This design was run with modified .lib files in place of the original ASAP7 PDK's. Gate delays, capacitances and power were changed (see the excerpt below), so these are not the results of the original ASAP7. The PDK's .lef, .gds and wire RC files are unchanged.

==> src/rtl/sfx_arbiter_if.sv <==
// Sound-event bus between the pong game logic (master) and the tone arbiter (slave).
interface sfx_arbiter_if;
  logic       mute;
  logic       req_over;
  logic       req_score;
  logic       req_paddle;
  logic       req_wall;
  logic       tone_out;
  logic       busy;
  logic [1:0] active_id;

  modport master (
    output mute, req_over, req_score, req_paddle, req_wall,
    input  tone_out, busy, active_id
  );

  modport slave (
    input  mute, req_over, req_score, req_paddle, req_wall,
    output tone_out, busy, active_id
  );
endinterface

==> src/rtl/sfx_arbiter.sv <==
// Fixed-priority sound-effect arbiter: latches event pulses, plays one square-wave
// tone at a time for a fixed duration, then holds a silent gap before the next grant.
module sfx_arbiter #(
  parameter int unsigned HALF_OVER   = 52448,
  parameter int unsigned HALF_SCORE  = 13112,
  parameter int unsigned HALF_PADDLE = 26224,
  parameter int unsigned HALF_WALL   = 39336,
  parameter int unsigned DUR_OVER    = 12_587_500,
  parameter int unsigned DUR_SCORE   = 7_552_500,
  parameter int unsigned DUR_PADDLE  = 2_517_500,
  parameter int unsigned DUR_WALL    = 1_258_750,
  parameter int unsigned GAP_CYCLES  = 251_750
) (
  input  logic         clk_0,
  input  logic         rst,
  sfx_arbiter_if.slave bus
);

  typedef enum logic [1:0] {S_IDLE, S_PLAY, S_GAP} state_t;

  localparam logic [15:0] L_HALF_OVER   = 16'(HALF_OVER - 1);
  localparam logic [15:0] L_HALF_SCORE  = 16'(HALF_SCORE - 1);
  localparam logic [15:0] L_HALF_PADDLE = 16'(HALF_PADDLE - 1);
  localparam logic [15:0] L_HALF_WALL   = 16'(HALF_WALL - 1);
  localparam logic [23:0] L_DUR_OVER    = 24'(DUR_OVER - 1);
  localparam logic [23:0] L_DUR_SCORE   = 24'(DUR_SCORE - 1);
  localparam logic [23:0] L_DUR_PADDLE  = 24'(DUR_PADDLE - 1);
  localparam logic [23:0] L_DUR_WALL    = 24'(DUR_WALL - 1);
  localparam logic [17:0] L_GAP_LAST    = 18'(GAP_CYCLES - 1);

  state_t      r_state, w_state_nxt;
  logic [3:0]  r_pending, w_pending_nxt;
  logic [23:0] r_dur, w_dur_nxt;
  logic [15:0] r_div, w_div_nxt;
  logic [17:0] r_gap, w_gap_nxt;
  logic        r_tone, w_tone_nxt;
  logic [1:0]  r_active_id, w_id_nxt;

  logic [3:0]  w_req;
  logic        w_any;
  logic [1:0]  w_gid;
  logic        w_grant;
  logic [15:0] w_half_last;
  logic [23:0] w_dur_last;

  assign w_req = {bus.req_over, bus.req_score, bus.req_paddle, bus.req_wall};
  assign w_any = |r_pending;

  always_comb begin
    w_gid = 2'd0;
    if (r_pending[3])      w_gid = 2'd3;
    else if (r_pending[2]) w_gid = 2'd2;
    else if (r_pending[1]) w_gid = 2'd1;
  end

  always_comb begin
    case (r_active_id)
      2'd3:    begin w_half_last = L_HALF_OVER;   w_dur_last = L_DUR_OVER;   end
      2'd2:    begin w_half_last = L_HALF_SCORE;  w_dur_last = L_DUR_SCORE;  end
      2'd1:    begin w_half_last = L_HALF_PADDLE; w_dur_last = L_DUR_PADDLE; end
      default: begin w_half_last = L_HALF_WALL;   w_dur_last = L_DUR_WALL;   end
    endcase
  end

  always_ff @(posedge clk_0) begin
    if (rst) begin
      r_state     <= S_IDLE;
      r_pending   <= '0;
      r_dur       <= '0;
      r_div       <= '0;
      r_gap       <= '0;
      r_tone      <= 1'b0;
      r_active_id <= '0;
    end else begin
      r_state     <= w_state_nxt;
      r_pending   <= w_pending_nxt;
      r_dur       <= w_dur_nxt;
      r_div       <= w_div_nxt;
      r_gap       <= w_gap_nxt;
      r_tone      <= w_tone_nxt;
      r_active_id <= w_id_nxt;
    end
  end

  always_comb begin
    w_state_nxt   = r_state;
    w_pending_nxt = r_pending | w_req;
    w_dur_nxt     = r_dur;
    w_div_nxt     = r_div;
    w_gap_nxt     = r_gap;
    w_tone_nxt    = r_tone;
    w_id_nxt      = r_active_id;
    w_grant       = 1'b0;

    case (r_state)
      S_IDLE: w_grant = w_any;
      S_PLAY: begin
        if (r_dur == w_dur_last) begin
          w_state_nxt = S_GAP;
          w_tone_nxt  = 1'b0;
          w_dur_nxt   = '0;
          w_div_nxt   = '0;
          w_gap_nxt   = '0;
        end else begin
          w_dur_nxt = r_dur + 24'd1;
          if (r_div == w_half_last) begin
            w_div_nxt  = '0;
            w_tone_nxt = ~r_tone;
          end else begin
            w_div_nxt = r_div + 16'd1;
          end
        end
      end
      S_GAP: begin
        if (r_gap == L_GAP_LAST) begin
          w_gap_nxt = '0;
          if (w_any) w_grant = 1'b1;
          else       w_state_nxt = S_IDLE;
        end else begin
          w_gap_nxt = r_gap + 18'd1;
        end
      end
      default: w_state_nxt = S_IDLE;
    endcase

    // A same-cycle request for the granted id keeps its bit set so it replays.
    if (w_grant) begin
      w_state_nxt            = S_PLAY;
      w_id_nxt               = w_gid;
      w_dur_nxt              = '0;
      w_div_nxt              = '0;
      w_gap_nxt              = '0;
      w_tone_nxt             = 1'b1;
      w_pending_nxt[w_gid]   = w_req[w_gid];
    end

    if (bus.mute) begin
      w_state_nxt   = S_IDLE;
      w_pending_nxt = '0;
      w_dur_nxt     = '0;
      w_div_nxt     = '0;
      w_gap_nxt     = '0;
      w_tone_nxt    = 1'b0;
      w_id_nxt      = r_active_id;
    end
  end

  assign bus.tone_out  = r_tone;
  assign bus.busy      = (r_state != S_IDLE);
  assign bus.active_id = r_active_id;

endmodule
==> src/flat_wrapper.sv <==
// flat-port wrapper written by rule: the top's interface ports become plain ports
module sfx_arbiter_flat 
#(
  parameter int unsigned HALF_OVER   = 52448,
  parameter int unsigned HALF_SCORE  = 13112,
  parameter int unsigned HALF_PADDLE = 26224,
  parameter int unsigned HALF_WALL   = 39336,
  parameter int unsigned DUR_OVER    = 12_587_500,
  parameter int unsigned DUR_SCORE   = 7_552_500,
  parameter int unsigned DUR_PADDLE  = 2_517_500,
  parameter int unsigned DUR_WALL    = 1_258_750,
  parameter int unsigned GAP_CYCLES  = 251_750
)
  (clk_0, rst, bus_mute, bus_req_over, bus_req_score, bus_req_paddle, bus_req_wall, bus_tone_out, bus_busy, bus_active_id);
  sfx_arbiter_if bus_i ();
  input  logic clk_0;
  input  logic rst;
  input wire logic [$bits(bus_i.mute)-1:0] bus_mute;
  input wire logic [$bits(bus_i.req_over)-1:0] bus_req_over;
  input wire logic [$bits(bus_i.req_score)-1:0] bus_req_score;
  input wire logic [$bits(bus_i.req_paddle)-1:0] bus_req_paddle;
  input wire logic [$bits(bus_i.req_wall)-1:0] bus_req_wall;
  output wire logic [$bits(bus_i.tone_out)-1:0] bus_tone_out;
  output wire logic [$bits(bus_i.busy)-1:0] bus_busy;
  output wire logic [$bits(bus_i.active_id)-1:0] bus_active_id;
  assign bus_i.mute = bus_mute;
  assign bus_i.req_over = bus_req_over;
  assign bus_i.req_score = bus_req_score;
  assign bus_i.req_paddle = bus_req_paddle;
  assign bus_i.req_wall = bus_req_wall;
  assign bus_tone_out = bus_i.tone_out;
  assign bus_busy = bus_i.busy;
  assign bus_active_id = bus_i.active_id;
  sfx_arbiter #(.HALF_OVER(HALF_OVER), .HALF_SCORE(HALF_SCORE), .HALF_PADDLE(HALF_PADDLE), .HALF_WALL(HALF_WALL), .DUR_OVER(DUR_OVER), .DUR_SCORE(DUR_SCORE), .DUR_PADDLE(DUR_PADDLE), .DUR_WALL(DUR_WALL), .GAP_CYCLES(GAP_CYCLES)) u_core (.clk_0(clk_0), .rst(rst), .bus(bus_i));
endmodule
==> config.mk <==
export PLATFORM = asap7
export DESIGN_NAME = sfx_arbiter_flat
export DESIGN_NICKNAME = d
export VERILOG_FILES = /design/src/rtl/sfx_arbiter_if.sv /design/src/rtl/sfx_arbiter.sv /design/src/flat_wrapper.sv
export SDC_FILE = /design/constraint.sdc
export NUM_CORES = 1
export LEC_CHECK = 0
export ABC_AREA = 1
export BUFFER_PORTS_ARGS = -buffer_cell BUFx4_ASAP7_75t_R
export CAP_MARGIN = 20
export CORE_AREA = 0.5 0.5 12.2 12.4
export CORNER = TC
export CTS_CLUSTER_DIAMETER = 30
export DETAILED_ROUTE_END_ITERATION = 10
export DIE_AREA = 0 0 12.7 12.9
export GPL_TIMING_DRIVEN = 0
export PLACE_DENSITY = 0.8
export SYNTH_ARGS = -nofsm -noshare
export SYNTH_HDL_FRONTEND = slang
export SYNTH_SLANG_ARGS = --single-unit
export TC_NLDM_LIB_FILES = /design/modified/asap7sc7p5t_AO_RVT_TT_nldm_211120.lib /design/modified/asap7sc7p5t_INVBUF_RVT_TT_nldm_220122.lib /design/modified/asap7sc7p5t_OA_RVT_TT_nldm_211120.lib /design/modified/asap7sc7p5t_SIMPLE_RVT_TT_nldm_211120.lib /design/modified/asap7sc7p5t_SEQ_RVT_TT_nldm_220123.lib
==> constraint.sdc <==
# times in ps, capacitances in fF
create_clock -name clk_0 -period 460 [get_ports clk_0]
set_input_delay 46 -clock clk_0 [delete_from_list [all_inputs] [get_ports clk_0]]
set_output_delay 46 -clock clk_0 [all_outputs]
set_load 1 [all_outputs]
==> asap7_excerpts/config.mk <==
# Excerpt of asap7/config.mk
# The design's config.mk overrides what is set with ?=.
export DONT_USE_CELLS          = *x1p*_ASAP7* *xp*_ASAP7*
export DONT_USE_CELLS          += SDF* ICG*
export PLACE_DENSITY ?= 0.60
export MIN_ROUTING_LAYER       ?= M2
export MIN_CLK_ROUTING_LAYER   ?= M4
export MAX_ROUTING_LAYER       ?= M7
==> asap7_excerpts/tech.lef <==
# Excerpt of asap7/lef/asap7_tech_1x_201209.lef
LAYER M1
  TYPE ROUTING ;
  DIRECTION VERTICAL ;
  PITCH 0.036 ;
  WIDTH 0.018 ;
END M1
LAYER M2
  TYPE ROUTING ;
  DIRECTION HORIZONTAL ;
  WIDTH 0.018 ;
  PITCH 0.045 0.036 ;
END M2
LAYER M3
  TYPE ROUTING ;
  DIRECTION VERTICAL ;
  PITCH 0.036 ;
  WIDTH 0.018 ;
END M3
LAYER M4
  TYPE ROUTING ;
  DIRECTION HORIZONTAL ;
  PITCH 0.048 ;
  WIDTH 0.024 ;
END M4
LAYER M5
  TYPE ROUTING ;
  DIRECTION VERTICAL ;
  PITCH 0.048 ;
  WIDTH 0.024 ;
END M5
LAYER M6
  TYPE ROUTING ;
  DIRECTION HORIZONTAL ;
  PITCH 0.064 ;
  WIDTH 0.032 ;
END M6
LAYER M7
  TYPE ROUTING ;
  DIRECTION VERTICAL ;
  PITCH 0.064 ;
  WIDTH 0.032 ;
  TYPE ROUTING ;
  DIRECTION VERTICAL ;
END M7
# Excerpt of asap7/lef/asap7sc7p5t_28_R_1x_220121a.lef
SITE asap7sc7p5t
  CLASS CORE ;
  SIZE 0.054 BY 0.270 ;
END asap7sc7p5t
==> asap7_excerpts/setRC.tcl <==
# Excerpt of asap7/setRC.tcl
# Resistance in kohm and capacitance in fF, per um of wire. Final timing uses extracted values instead.
set_layer_rc -layer M2 -resistance 4.62311E-02 -capacitance 1.84542E-01
set_layer_rc -layer M3 -resistance 3.63251E-02 -capacitance 1.53955E-01
set_layer_rc -layer M4 -resistance 2.03083E-02 -capacitance 1.89434E-01
set_layer_rc -layer M5 -resistance 1.93005E-02 -capacitance 1.71593E-01
set_layer_rc -layer M6 -resistance 1.18619E-02 -capacitance 1.76146E-01
set_layer_rc -layer M7 -resistance 1.25311E-02 -capacitance 1.47030E-01
set_wire_rc -signal -resistance 3.23151E-02 -capacitance 1.73323E-01
set_wire_rc -clock -resistance 5.13971E-02 -capacitance 1.44549E-01
==> asap7_excerpts/modified/cells.lib <==
/* modified .lib: these are not the original PDK's values */
/* Excerpt of the modified library that the flow read. Cells: for some kinds of gate, the type with
   the most total area after synthesis of the first run. It also covers part of the worst setup path
   after layout of the first run. Delay tables are given for some arcs of that path, cut to the rows
   and columns near its slews and loads. Further tables are examples, with their first few index
   points only. Units and nominal conditions, the same in each file, are given once. Everything else
   is left out. */
/* /design/modified/asap7sc7p5t_AO_RVT_TT_nldm_211120.lib (modified) */
library (asap7sc7p5t_AO_RVT_TT_nldm_211120) {
  delay_model : table_lookup;
  capacitive_load_unit (1,ff);
  leakage_power_unit : "1pW";
  time_unit : "1ps";
  voltage_unit : "1V";
  input_threshold_pct_fall : 50;
  input_threshold_pct_rise : 50;
  nom_voltage : 0.7;
  output_threshold_pct_fall : 50;
  output_threshold_pct_rise : 50;
  slew_lower_threshold_pct_fall : 10;
  slew_lower_threshold_pct_rise : 10;
  slew_upper_threshold_pct_fall : 90;
  slew_upper_threshold_pct_rise : 90;
  lu_table_template (delay_template_7x7_x1) {
    variable_1 : input_net_transition;
    variable_2 : total_output_net_capacitance;
  }
  cell (AOI21x1_ASAP7_75t_R) {
    area : 0.11664;
    leakage_power () {
      value : 275.501;
    }
    pin (Y) {
      direction : output;
      function : "(!A1 * !B) + (!A2 * !B)";
      max_capacitance : 23.04;
      timing () {
        related_pin : "A1";
        timing_sense : negative_unate;
        timing_type : combinational;
        cell_rise (delay_template_7x7_x1) {
          index_1 ("5, 10, 20");
          index_2 ("0.36, 0.72");
          values ( \
            "14.1453, 16.7906", \
            "16.3044, 18.9246", \
            "19.526, 22.6803" \
          );
        }
      }
    }
    pin (A1) {
      direction : input;
      capacitance : 1.06802;
      rise_capacitance : 1.05488;
      fall_capacitance : 1.06802;
    }
    pin (A2) {
      direction : input;
      capacitance : 0.924757;
      rise_capacitance : 0.924757;
      fall_capacitance : 0.923966;
    }
    pin (B) {
      direction : input;
      capacitance : 1.089;
      rise_capacitance : 1.089;
      fall_capacitance : 1.0871;
    }
  }
}
/* /design/modified/asap7sc7p5t_INVBUF_RVT_TT_nldm_220122.lib (modified) */
library (asap7sc7p5t_INVBUF_RVT_TT_nldm_211120) {
  lu_table_template (delay_template_7x7_x1) {
    variable_1 : input_net_transition;
    variable_2 : total_output_net_capacitance;
  }
  cell (BUFx2_ASAP7_75t_R) {
    area : 0.0729;
    leakage_power () {
      value : 201.91;
    }
    pin (Y) {
      direction : output;
      function : "A";
      max_capacitance : 92.16;
      timing () {
        related_pin : "A";
        timing_sense : positive_unate;
        timing_type : combinational;
        cell_rise (delay_template_7x7_x1) {
          index_1 ("10, 20, 40, 80");
          index_2 ("1.44, 2.88, 5.76, 11.52, 23.04, 46.08");
          values ( \
            "23.294, 27.3347, 34.9085, 49.0627, 77.1434, 133.242", \
            "27.3155, 31.3834, 38.7882, 52.9391, 81.0778, 137.177", \
            "33.9838, 38.1792, 45.6612, 59.8726, 87.9391, 144.018", \
            "43.0199, 47.3402, 54.8764, 69.1643, 97.2971, 153.449" \
          );
        }
      }
    }
    pin (A) {
      direction : input;
      capacitance : 0.539622;
      rise_capacitance : 0.539622;
      fall_capacitance : 0.539572;
    }
  }
  cell (INVx1_ASAP7_75t_R) {
    area : 0.04374;
    leakage_power () {
      value : 137.617;
    }
    pin (Y) {
      direction : output;
      function : "!A";
      max_capacitance : 46.08;
      timing () {
        related_pin : "A";
        timing_sense : negative_unate;
        timing_type : combinational;
        cell_fall (delay_template_7x7_x1) {
          index_1 ("40, 80");
          index_2 ("0.72, 1.44, 2.88, 5.76");
          values ( \
            "20.965, 28.1597, 38.8415, 55.3774", \
            "27.4249, 37.4743, 52.4506, 74.4852" \
          );
        }
      }
    }
    pin (A) {
      direction : input;
      capacitance : 0.613729;
      rise_capacitance : 0.613729;
      fall_capacitance : 0.613451;
    }
  }
}
/* /design/modified/asap7sc7p5t_OA_RVT_TT_nldm_211120.lib (modified) */
library (asap7sc7p5t_OA_RVT_TT_nldm_211120) {
  lu_table_template (delay_template_7x7_x1) {
    variable_1 : input_net_transition;
    variable_2 : total_output_net_capacitance;
  }
  cell (OAI21x1_ASAP7_75t_R) {
    area : 0.11664;
    leakage_power () {
      value : 291.377;
    }
    pin (Y) {
      direction : output;
      function : "(!A1 * !A2) + (!B)";
      max_capacitance : 46.08;
      timing () {
        related_pin : "A1";
        timing_sense : negative_unate;
        timing_type : combinational;
        cell_rise (delay_template_7x7_x1) {
          index_1 ("5, 10, 20");
          index_2 ("0.72, 1.44");
          values ( \
            "15.3941, 19.6403", \
            "17.6544, 21.9432", \
            "22.3428, 26.8543" \
          );
        }
      }
    }
    pin (A1) {
      direction : input;
      capacitance : 1.02341;
      rise_capacitance : 1.02341;
      fall_capacitance : 1.00929;
    }
    pin (A2) {
      direction : input;
      capacitance : 0.876297;
      rise_capacitance : 0.876297;
      fall_capacitance : 0.876228;
    }
    pin (B) {
      direction : input;
      capacitance : 1.15063;
      rise_capacitance : 1.14867;
      fall_capacitance : 1.15063;
    }
  }
}
/* /design/modified/asap7sc7p5t_SIMPLE_RVT_TT_nldm_211120.lib (modified) */
library (asap7sc7p5t_SIMPLE_RVT_TT_nldm_211120) {
  lu_table_template (delay_template_7x7_x1) {
    variable_1 : input_net_transition;
    variable_2 : total_output_net_capacitance;
  }
  power_lut_template (power_template_7x7_x1) {
    variable_1 : input_transition_time;
    variable_2 : total_output_net_capacitance;
  }
  cell (AND3x1_ASAP7_75t_R) {
    area : 0.08748;
    leakage_power () {
      value : 180.36;
    }
    pin (Y) {
      direction : output;
      function : "(A * B * C)";
      max_capacitance : 46.08;
      timing () {
        related_pin : "A";
        timing_sense : positive_unate;
        timing_type : combinational;
        cell_rise (delay_template_7x7_x1) {
          index_1 ("40, 80, 160");
          index_2 ("0.72, 1.44");
          values ( \
            "33.1037, 37.2032", \
            "40.1539, 44.2616", \
            "50.1061, 54.3609" \
          );
        }
      }
    }
    pin (A) {
      direction : input;
      capacitance : 0.412828;
      rise_capacitance : 0.412371;
      fall_capacitance : 0.412828;
    }
    pin (B) {
      direction : input;
      capacitance : 0.387111;
      rise_capacitance : 0.387111;
      fall_capacitance : 0.378771;
    }
    pin (C) {
      direction : input;
      capacitance : 0.386603;
      rise_capacitance : 0.386603;
      fall_capacitance : 0.377494;
    }
  }
  cell (NAND2x1_ASAP7_75t_R) {
    area : 0.08748;
    leakage_power () {
      value : 208.017;
    }
    pin (Y) {
      direction : output;
      function : "(!A) + (!B)";
      max_capacitance : 46.08;
      timing () {
        related_pin : "A";
        timing_sense : negative_unate;
        timing_type : combinational;
        cell_rise (delay_template_7x7_x1) {
          index_1 ("5, 10");
          index_2 ("0.72, 1.44");
          values ( \
            "12.0374, 15.4759", \
            "14.0273, 17.5786" \
          );
        }
      }
      internal_power () {
        related_pin : "B";
        rise_power (power_template_7x7_x1) {
          index_1 ("5, 10");
          index_2 ("0.72, 1.44, 2.88");
          values ( \
            "0.176444, 0.183463, 0.189148", \
            "0.169503, 0.175002, 0.181363" \
          );
        }
      }
    }
    pin (A) {
      direction : input;
      capacitance : 0.782245;
      rise_capacitance : 0.782245;
      fall_capacitance : 0.753637;
    }
    pin (B) {
      direction : input;
      capacitance : 0.782361;
      rise_capacitance : 0.781186;
      fall_capacitance : 0.782361;
    }
  }
  cell (NOR2x1_ASAP7_75t_R) {
    area : 0.08748;
    leakage_power () {
      value : 132.121;
    }
    pin (Y) {
      direction : output;
      function : "(!A * !B)";
      max_capacitance : 46.08;
      timing () {
        related_pin : "A";
        timing_sense : negative_unate;
        timing_type : combinational;
        cell_rise (delay_template_7x7_x1) {
          index_1 ("40, 80");
          index_2 ("0.72, 1.44, 2.88");
          values ( \
            "17.9056, 22.0553, 29.2655", \
            "22.3099, 27.8122, 36.8808" \
          );
        }
      }
      timing () {
        related_pin : "B";
        timing_sense : negative_unate;
        timing_type : combinational;
        cell_rise (delay_template_7x7_x1) {
          index_1 ("40, 80");
          index_2 ("2.88, 5.76, 11.52");
          values ( \
            "29.8108, 42.2086, 66.2094", \
            "38.8419, 55.4996, 80.8302" \
          );
        }
        cell_fall (delay_template_7x7_x1) {
          index_1 ("20, 40");
          index_2 ("2.88, 5.76");
          values ( \
            "21.2577, 31.3499", \
            "28.0386, 38.9414" \
          );
        }
      }
      internal_power () {
        related_pin : "B";
        rise_power (power_template_7x7_x1) {
          index_1 ("5, 10, 20");
          index_2 ("0.72, 1.44, 2.88");
          values ( \
            "0.11176, 0.11395, 0.115524", \
            "0.108216, 0.111587, 0.112522", \
            "0.105784, 0.107579, 0.109575" \
          );
        }
      }
    }
    pin (A) {
      direction : input;
      capacitance : 0.961306;
      rise_capacitance : 0.925193;
      fall_capacitance : 0.961306;
    }
    pin (B) {
      direction : input;
      capacitance : 0.976493;
      rise_capacitance : 0.976493;
      fall_capacitance : 0.974122;
    }
  }
  cell (OR4x1_ASAP7_75t_R) {
    area : 0.10206;
    leakage_power () {
      value : 179.43;
    }
    pin (Y) {
      direction : output;
      function : "(A) + (B) + (C) + (D)";
      max_capacitance : 46.08;
      timing () {
        related_pin : "A";
        timing_sense : positive_unate;
        timing_type : combinational;
        cell_rise (delay_template_7x7_x1) {
          index_1 ("5, 10");
          index_2 ("0.72, 1.44");
          values ( \
            "22.944, 28.1557", \
            "25.8254, 31.0124" \
          );
        }
      }
    }
    pin (A) {
      direction : input;
      capacitance : 0.488864;
      rise_capacitance : 0.488864;
      fall_capacitance : 0.485848;
    }
    pin (B) {
      direction : input;
      capacitance : 0.452521;
      rise_capacitance : 0.443681;
      fall_capacitance : 0.452521;
    }
    pin (C) {
      direction : input;
      capacitance : 0.449177;
      rise_capacitance : 0.440364;
      fall_capacitance : 0.449177;
    }
    pin (D) {
      direction : input;
      capacitance : 0.46513;
      rise_capacitance : 0.454929;
      fall_capacitance : 0.46513;
    }
  }
  cell (XOR2x2_ASAP7_75t_R) {
    area : 0.16038;
    leakage_power () {
      value : 466.625;
    }
    pin (Y) {
      direction : output;
      function : "(A * !B) + (!A * B)";
      max_capacitance : 92.16;
      timing () {
        related_pin : "A";
        timing_sense : positive_unate;
        timing_type : combinational;
        when : "!B";
        cell_rise (delay_template_7x7_x1) {
          index_1 ("5, 10, 20");
          index_2 ("1.44, 2.88");
          values ( \
            "32.2523, 37.7221", \
            "33.9412, 39.4073", \
            "37.0729, 42.5136" \
          );
        }
      }
    }
    pin (A) {
      direction : input;
      capacitance : 0.764295;
      rise_capacitance : 0.696492;
      fall_capacitance : 0.764295;
    }
    pin (B) {
      direction : input;
      capacitance : 0.806786;
      rise_capacitance : 0.806786;
      fall_capacitance : 0.8004;
    }
  }
}
/* /design/modified/asap7sc7p5t_SEQ_RVT_TT_nldm_220123.lib (modified) */
library (asap7sc7p5t_SEQ_RVT_TT_nldm_220123) {
  lu_table_template (delay_template_7x7) {
    variable_1 : input_net_transition;
    variable_2 : total_output_net_capacitance;
  }
  power_lut_template (passive_power_template_7x1) {
    variable_1 : input_transition_time;
  }
  cell (DFFHQNx1_ASAP7_75t_R) {
    area : 0.2916;
    leakage_power () {
      value : 376.769;
    }
    pin (QN) {
      direction : output;
      function : "IQN";
      max_capacitance : 46.08;
      timing () {
        related_pin : "CLK";
        timing_sense : non_unate;
        timing_type : rising_edge;
        cell_rise (delay_template_7x7) {
          index_1 ("10, 20, 40");
          index_2 ("1.44, 2.88, 5.76");
          values ( \
            "61.5132, 70.642, 85.9436", \
            "65.2618, 74.3896, 89.6925", \
            "71.4753, 80.6096, 95.9076" \
          );
        }
      }
    }
    pin (CLK) {
      direction : input;
      capacitance : 0.318073;
      rise_capacitance : 0.317893;
      fall_capacitance : 0.318073;
      internal_power () {
        when : "(!D * !QN)";
        fall_power (passive_power_template_7x1) {
          index_1 ("5, 10, 20");
          values ( \
            "0.447593, 0.444916, 0.440315" \
          );
        }
      }
    }
    pin (D) {
      direction : input;
      capacitance : 0.374411;
      rise_capacitance : 0.374411;
      fall_capacitance : 0.372323;
    }
    ff (IQN,IQNN) {
      clocked_on : "CLK";
      next_state : "!D";
    }
  }
}
The following results are with the modified .lib, not the original.
# Cells and area after synthesis of the first run, for the excerpt's cell types
# synth_cells_by_type
cell_type	count	area_um2
DFFHQNx1	67	19.537
NOR2x1	142	12.422
NAND2x1	90	7.873
AND3x1	58	5.074
INVx1	66	2.887
XOR2x2	17	2.726
OAI21x1	22	2.566
BUFx2	18	1.312
AOI21x1	7	0.816
OR4x1	2	0.204
other types (22)	136	17.715
all cells	625	73.133

# Worst setup path after layout of the first run, arc by arc
# Loads are pin plus wire capacitance. Wire resistance can move a delay away from a plain table lookup.
# layout_path_start
path_type	reg2reg
launch_clock_arrival_ps	78.1
# layout_path_arcs
cell_type	pins	edge_in_out	input_wire_delay_ps	in_slew_ps	load_cap_fF	cell_delay_ps	t_out_ps
DFFHQNx1	CLK to QN	rise to rise	0.0	23.3	3.67	79.5	157.6
INVx1	A to Y	rise to fall	0.3	51.4	3.50	46.4	204.2
NOR2x1	B to Y	fall to rise	0.3	56.0	3.67	37.1	241.5
INVx1	A to Y	rise to fall	0.4	49.5	2.43	38.3	280.3
NOR2x1	A to Y	fall to rise	0.1	44.3	1.62	23.6	304.0
NOR2x1	B to Y	rise to fall	0.1	25.2	4.76	29.5	333.6
NOR2x1	B to Y	fall to rise	0.4	46.3	5.22	41.6	375.5
BUFx2	A to Y	rise to rise	0.5	65.4	11.87	65.8	441.8
AND3x1	A to Y	rise to rise	0.9	72.5	0.60	38.1	480.9
BUFx2	A to Y	rise to rise	0.0	13.8	0.46	22.1	503.0
# layout_path_end
arrival_ps	503.0
t_required_ps	526.1
path_slack_ps	23.1

The following results are with the modified .lib, not the original.
==> results.cfg, run 1 <==
[logic_synthesis]
synthesis.instances = 625
syn_avg_cell_area_um2 = 0.117
syn_area_um2 = 73.1
synth-compound-area-share = 0.0642
synth-adder-area-share = 0
synth-simple-area-share = 0.528
synth_seq_cells = 67
synth_fp_nets = 632
yosys_warnings = 1
synth-xor-area-share = 0.0482
synth_comb_area_leader = simple AND/OR/NAND/NOR gates
yosys.cell_types.count = 32
yosysSeqAreaShare = 0.267

[worst_setup_path]
cp_cell_sequence = INVx1 > NOR2x1 > INVx1 > NOR2x1 > NOR2x1 > NOR2x1 > BUFx2 > AND3x1 > BUFx2
r2r_setup_slack_ps = 23
cp.required_ps = 526
worst-path-stages = 9
endpoint = u_core.r_dur[0]
cp_max_fo = 10
critical_path.slowest_cell = DFFHQNx1
reg2reg_depth = 9
cp.arrival_ps = 503
critPathLaunchType = flop
cpPeakStageDelay_ps = 79
critPathMostFrequentCell = NOR2x1
crit_family = buffers and inverters
critPathKind = reg2reg
r2r_end = u_core.r_dur[0]
startpoint = u_core.r_state[0]
crit_buf_inv = 4
end_kind = flop
worstReg2RegStart = u_core.r_state[0]

[placed_design]
place_hpwl_um = 964
placed_area_um2 = 76.7
gp_congestion = 0.536
port_buffers = 10

[drt]
dr_wl_m3_um = 656
wl_per_cell_um = 1.67
ant_nets = 0
dr.pass1.iters = 3
route.vias.total = 4781
wl_m4_um = 79
m2_length_um = 492
viasPerCell = 6.43
drc = 0
drtIter0Drc = 63
routed_wl_mm = 1.24

[finish]
final_nets = 662
drive_gt1_frac = 0.208
insertedDiodeCount = 0
multiInputGateArea_um2 = 46.9
fillers = 731
syn_to_final_growth_pct = 7.93
fin_area_um2 = 78.9
regArea_um2 = 19.6

[timing]
slew_headroom = 0.608
rsz0062_at_grt = no
finalSetupViolations = 0
fin_crit_ps = 437
maxSlewViolCount = 0
worstMarginPinSlew_ps = 125
finalClockSkew_ps = 5.50
period_share = 0.950
fin_setup_tns_ps = 0
fmax_mhz = 2290
final_hold_viol_count = 0

[global_routing]
gr-total-overflow = 0
m3_usage = 0.211
grt_pass1_wl_mm = 2.09
grt_pass1_vias = 4593
grtUsageTotal = 0.0994
m4_usage = 0.0288
gr-max-usage-layer = M2
grt_use_m2 = 0.221
grt_max_degree = 12

[floorplanning]
fp.dieW_um = 12.7
row_count = 43
die_area_um2 = 164
ios = 11
start_util = 0.543
die_h_um = 12.9
core-area_um2 = 135

[clocking]
cts.sinks = 67
root_buffer = BUFx4
cts_tree = built
clk_pin_slew_ps = 24
clockBufferDepth = 2
htreeDepth = 3
clkLatencyLatePin_ps = 79
cts_buffers = 9

[power]
vdd_drop_max_v = 0.000965
power.density_nw_per_um2 = 3190
power_uw = 252
p_leak_nw = 130

[hold_path]
min-delay-path-class = in2reg

[run_status]
status = complete, no violations

[run]
cap_violations = 0
[sequential cells by signal, indices dropped and copies added, names as in the netlist]
signal	cells
u_core.r_gap	18
u_core.r_state	2
u_core.r_div	16
u_core.bus.tone_out	1
u_core.r_pending	4
u_core.r_dur	24
u_core.bus.active_id	2
[worst min-delay path, cell delays in order]
cell and delay (ps):
BUFx4 27, AOI21x1 16, NOR2x1 11
[routing by layer]
layer,up-vias,part of all wire
M5,0,0.011
M2,2587,0.40
M1,2009,-
M6,0,0
M3,165,0.53
M4,20,0.064
M7,-,0
[cells by family after synthesis]
logic type	Yosys count
flops	67
simple gates	389
buf+inv	105
compound gates	42
xor+xnor	22
[repair_timing]
action / CTS / global route
setup buffers: 0 / 7
setup endpoints to repair: 0 / 16
hold endpoints to repair: 1 / 1
hold buffers: 1 / 1
resized for setup: 0 / 1
[layout by cell type (no fill, tap or decap), types with 18 or more instances in the layout]
| master | n |
|---|---|
| AND2x2 | 27 |
| AND3x1 | 58 |
| BUFx2 | 20 |
| BUFx3 | 18 |
| BUFx4 | 19 |
| DFFHQNx1 | 66 |
| INVx1 | 66 |
| NAND2x1 | 90 |
| NOR2x1 | 142 |
| NOR3x1 | 34 |
| OAI21x1 | 22 |
[worst min path at each step]
stage	cells after the start	start	endpoint	slack, ps
after floorplan	2	bus_req_wall	u_core.r_pending[0]	51
after CTS	3	bus_req_paddle	u_core.r_pending[1]	1
after global routing	3	bus_req_paddle	u_core.r_pending[1]	0.6
after global placement	1	u_core.r_pending[3]	u_core.r_pending[3]	74
after detailed placement	1	u_core.r_pending[3]	u_core.r_pending[3]	75
final	3	bus_req_paddle	u_core.r_pending[1]	4
[cell type report]
type | instances | share of cell area
plain buffers | 36 | 0.0458
clock buffers | 12 | 0.0172
clock inverters | 2 | 0.00185
inverters | 69 | 0.0395
multi-input cells | 453 | 0.594
flip-flops and latches | 67 | 0.248
well taps | 86 | 0.0318
repair buffers | 19 | 0.0225
[Yosys cell counts]
cell type,n,area (um^2)
BUFx4f,1,0.117
NAND3x1,13,2.08
DFFHQNx1,67,19.5
AND4x1,7,0.714
XOR2x2,17,2.73
NOR3x1,34,5.45
AO21x1,7,0.612
BUFx2,18,1.31
OR2x2,2,0.175
NOR2x2,2,0.292
OAI21x1,22,2.57
INVx6,1,0.117
OAI22x1,2,0.292
BUFx12f,3,0.787
INVx2,2,0.117
INVx1,66,2.89
AOI21x1,7,0.816
NOR2x1,142,12.4
XNOR2x2,5,0.802
AND5x1,3,0.350
NOR3x2,1,0.292
OA21x2,4,0.408
OR3x1,2,0.175
AND3x1,58,5.07
BUFx3,11,0.962
AND2x2,27,2.36
NAND2x2,3,0.437
AND2x4,1,0.146
NAND2x1,90,7.87
BUFx6f,3,0.437
NAND3x2,2,0.583
OR4x1,2,0.204
[power breakdown]
part	leakage, nW	internal [mW]	switching, mW
clock network	2.86	0.0274	0.0497
registers	24.2	0.135	0.00158
logic	103	0.0108	0.0269
[per-stage QoR]
step	util	hold WS [ps]	setup WS (ps)	instances
floorplan	-	51.2	55.7	625
global placement	0.569	73.6	16.7	721
detailed placement	0.569	74.6	12.3	721
CTS	0.580	1.24	10.2	736
global route	0.586	0.562	4.43	744
finish	0.586	3.80	23.1	744
No activity file was read; power rests on OpenSTA's default activity.
==> run 2: changes to the inputs <==
PLACE_DENSITY = 0.72   (was 0.8)
The following results are with the modified .lib, not the original.
==> run 2 against run 1 <==
  * Sequential share of layout area fell by 0.059 points
  * Die area stayed put
  * Sequential power hardly changed
  * Power rose by 1.7%
==> results.cfg, run 2 (same netlist as run 1, synthesis figures left out) <==
[finish]
largestRegisters = u_core.r_dur (24), u_core.r_gap (18), u_core.r_div (16)
drive_gt1_frac = 0.212
fillers = 737
regArea_um2 = 19.6
fin_area_um2 = 79.1
layout_commonest_cell = NOR2x1
insertedDiodeCount = 0
syn_to_final_growth_pct = 8.19
top_register = u_core.r_dur
mostFrequentLayoutCells = NOR2x1 (142), NAND2x1 (90), INVx1 (66), DFFHQNx1 (66), AND3x1 (58)
largest_reg_flops = 24
final_nets = 663
multiInputGateArea_um2 = 46.9
fin_cells = 747

[run_status]
status = complete, no violations

[floorplanning]
die_area_um2 = 164
row_count = 43
die_h_um = 12.9
core-area_um2 = 135
start_util = 0.543
ios = 11
fp.dieW_um = 12.7

[timing]
setup_ws_ps = 26.8
period_share = 0.942
maxSlewViolCount = 0
finalClockSkew_ps = 4.93
fin_crit_ps = 433
fmax_mhz = 2310
worstMarginPinSlew_ps = 129
fin_setup_tns_ps = 0
final_hold_viol_count = 0
rsz0062_at_grt = no
finalSetupViolations = 0
slew_headroom = 0.596

[global_routing]
gr-total-overflow = 0
grt_pass1_vias = 4645
grt_use_m2 = 0.219
gr-max-usage-layer = M2
m3_usage = 0.212
grt_max_degree = 13
grtUsageTotal = 0.0991
grt_pass1_wl_mm = 2.06
m4_usage = 0.0271

[placed_design]
gp_congestion = 0.529
placed_cells = 721
placed_area_um2 = 76.7
place_ws_ps = 10.4
place_hpwl_um = 978
port_buffers = 10

[clocking]
root_buffer = BUFx4
clockBufferDepth = 2
cts.sinks = 67
clk_pin_slew_ps = 25
htreeDepth = 3
cts_buffers = 9
cts_tree = built
clkLatencyLatePin_ps = 79

[worst_setup_path]
critPathKind = reg2reg
end_kind = flop
cp.required_ps = 525
worstReg2RegStart = u_core.bus.active_id[1]
startpoint = u_core.bus.active_id[1]
critPathLaunchType = flop
cp_max_fo = 10
cp.arrival_ps = 499
r2r_setup_slack_ps = 27

[drt]
wl_per_cell_um = 1.67
wl_m4_um = 54
m2_length_um = 527
dr.pass1.iters = 2
drc = 0
dr_wl_m3_um = 650
routed_wl_mm = 1.25
drtIter0Drc = 55
ant_nets = 0
viasPerCell = 6.31
route.vias.total = 4717

[power]
p_leak_nw = 130
vdd_drop_max_v = 0.00105
power_uw = 256
power.density_nw_per_um2 = 3230

[hold_path]
min-delay-path-class = in2reg
hold_start = bus_req_over

[run]
cap_violations = 0
run 2: cell count changes in the layout (fill, tap and decap cells not counted), sizes merged:
cell	before	now
INV	71	73
BUF	67	68
run 2: metal layers:
metal | part of all wire | vias up
M1 | - | 2013
M2 | 0.42 | 2574
M3 | 0.52 | 107
M4 | 0.043 | 23
M5 | 0.014 | 0
M6 | 0 | 0
M7 | 0 | -
run 2: path summary, 6_finish.rpt:
| path | to | depth (start not counted) |
|---|---|---|
| hold reg to reg | u_core.r_pending[3] | 1 |
| setup reg to reg | u_core.r_dur[12] | 11 |
| hold / removal | u_core.r_pending[3] | 3 |
| setup / recovery | u_core.r_dur[12] | 11 |
run 2: stage by stage:
stage | hold slack [ps] | util
after global placement | 72.8 | 0.569
after detailed placement | 73.5 | 0.569
final | 8.46 | 0.587
after CTS | 0.115 | 0.581
after floorplan | 51.2 | -
after global routing | 3.60 | 0.587
run 2: power by group:
part           internal (mW)  switching, mW  total, mW
clock network         0.0281         0.0534     0.0814
registers              0.135        0.00159      0.137
logic                 0.0109         0.0269     0.0378
total                  0.174         0.0818      0.256
run 2: worst max-delay path, cell delays in order, from the launching register on:
cell and delay, ps:
DFFHQNx2 92, BUFx12f 39, NAND2x1 29, OAI21x1 25, NAND2x1 29, NOR3x1 27, NAND2x2 26, NOR3x2 31
NOR2x2 34, BUFx6f 34, AND3x1 28, BUFx3 21
run 2: what timing repair did:
item / 4_1_cts / 5_1_grt
setup buffers: 0 / 7
endpoints found under the setup margin: 0 / 16
hold buffers: 1 / 2
hold endpoints to repair: 1 / 2
gates resized for setup: 0 / 2
run 2: final cells by class:
| type | count | share of cell area |
|---|---|---|
| plain buffers | 36 | 0.0457 |
| repair buffers | 20 | 0.0234 |
| clock inverters | 4 | 0.00369 |
| inverters | 69 | 0.0396 |
| flip-flops and latches | 67 | 0.247 |
| well taps | 86 | 0.0317 |
| clock buffers | 12 | 0.0166 |
| multi-input cells | 453 | 0.592 |
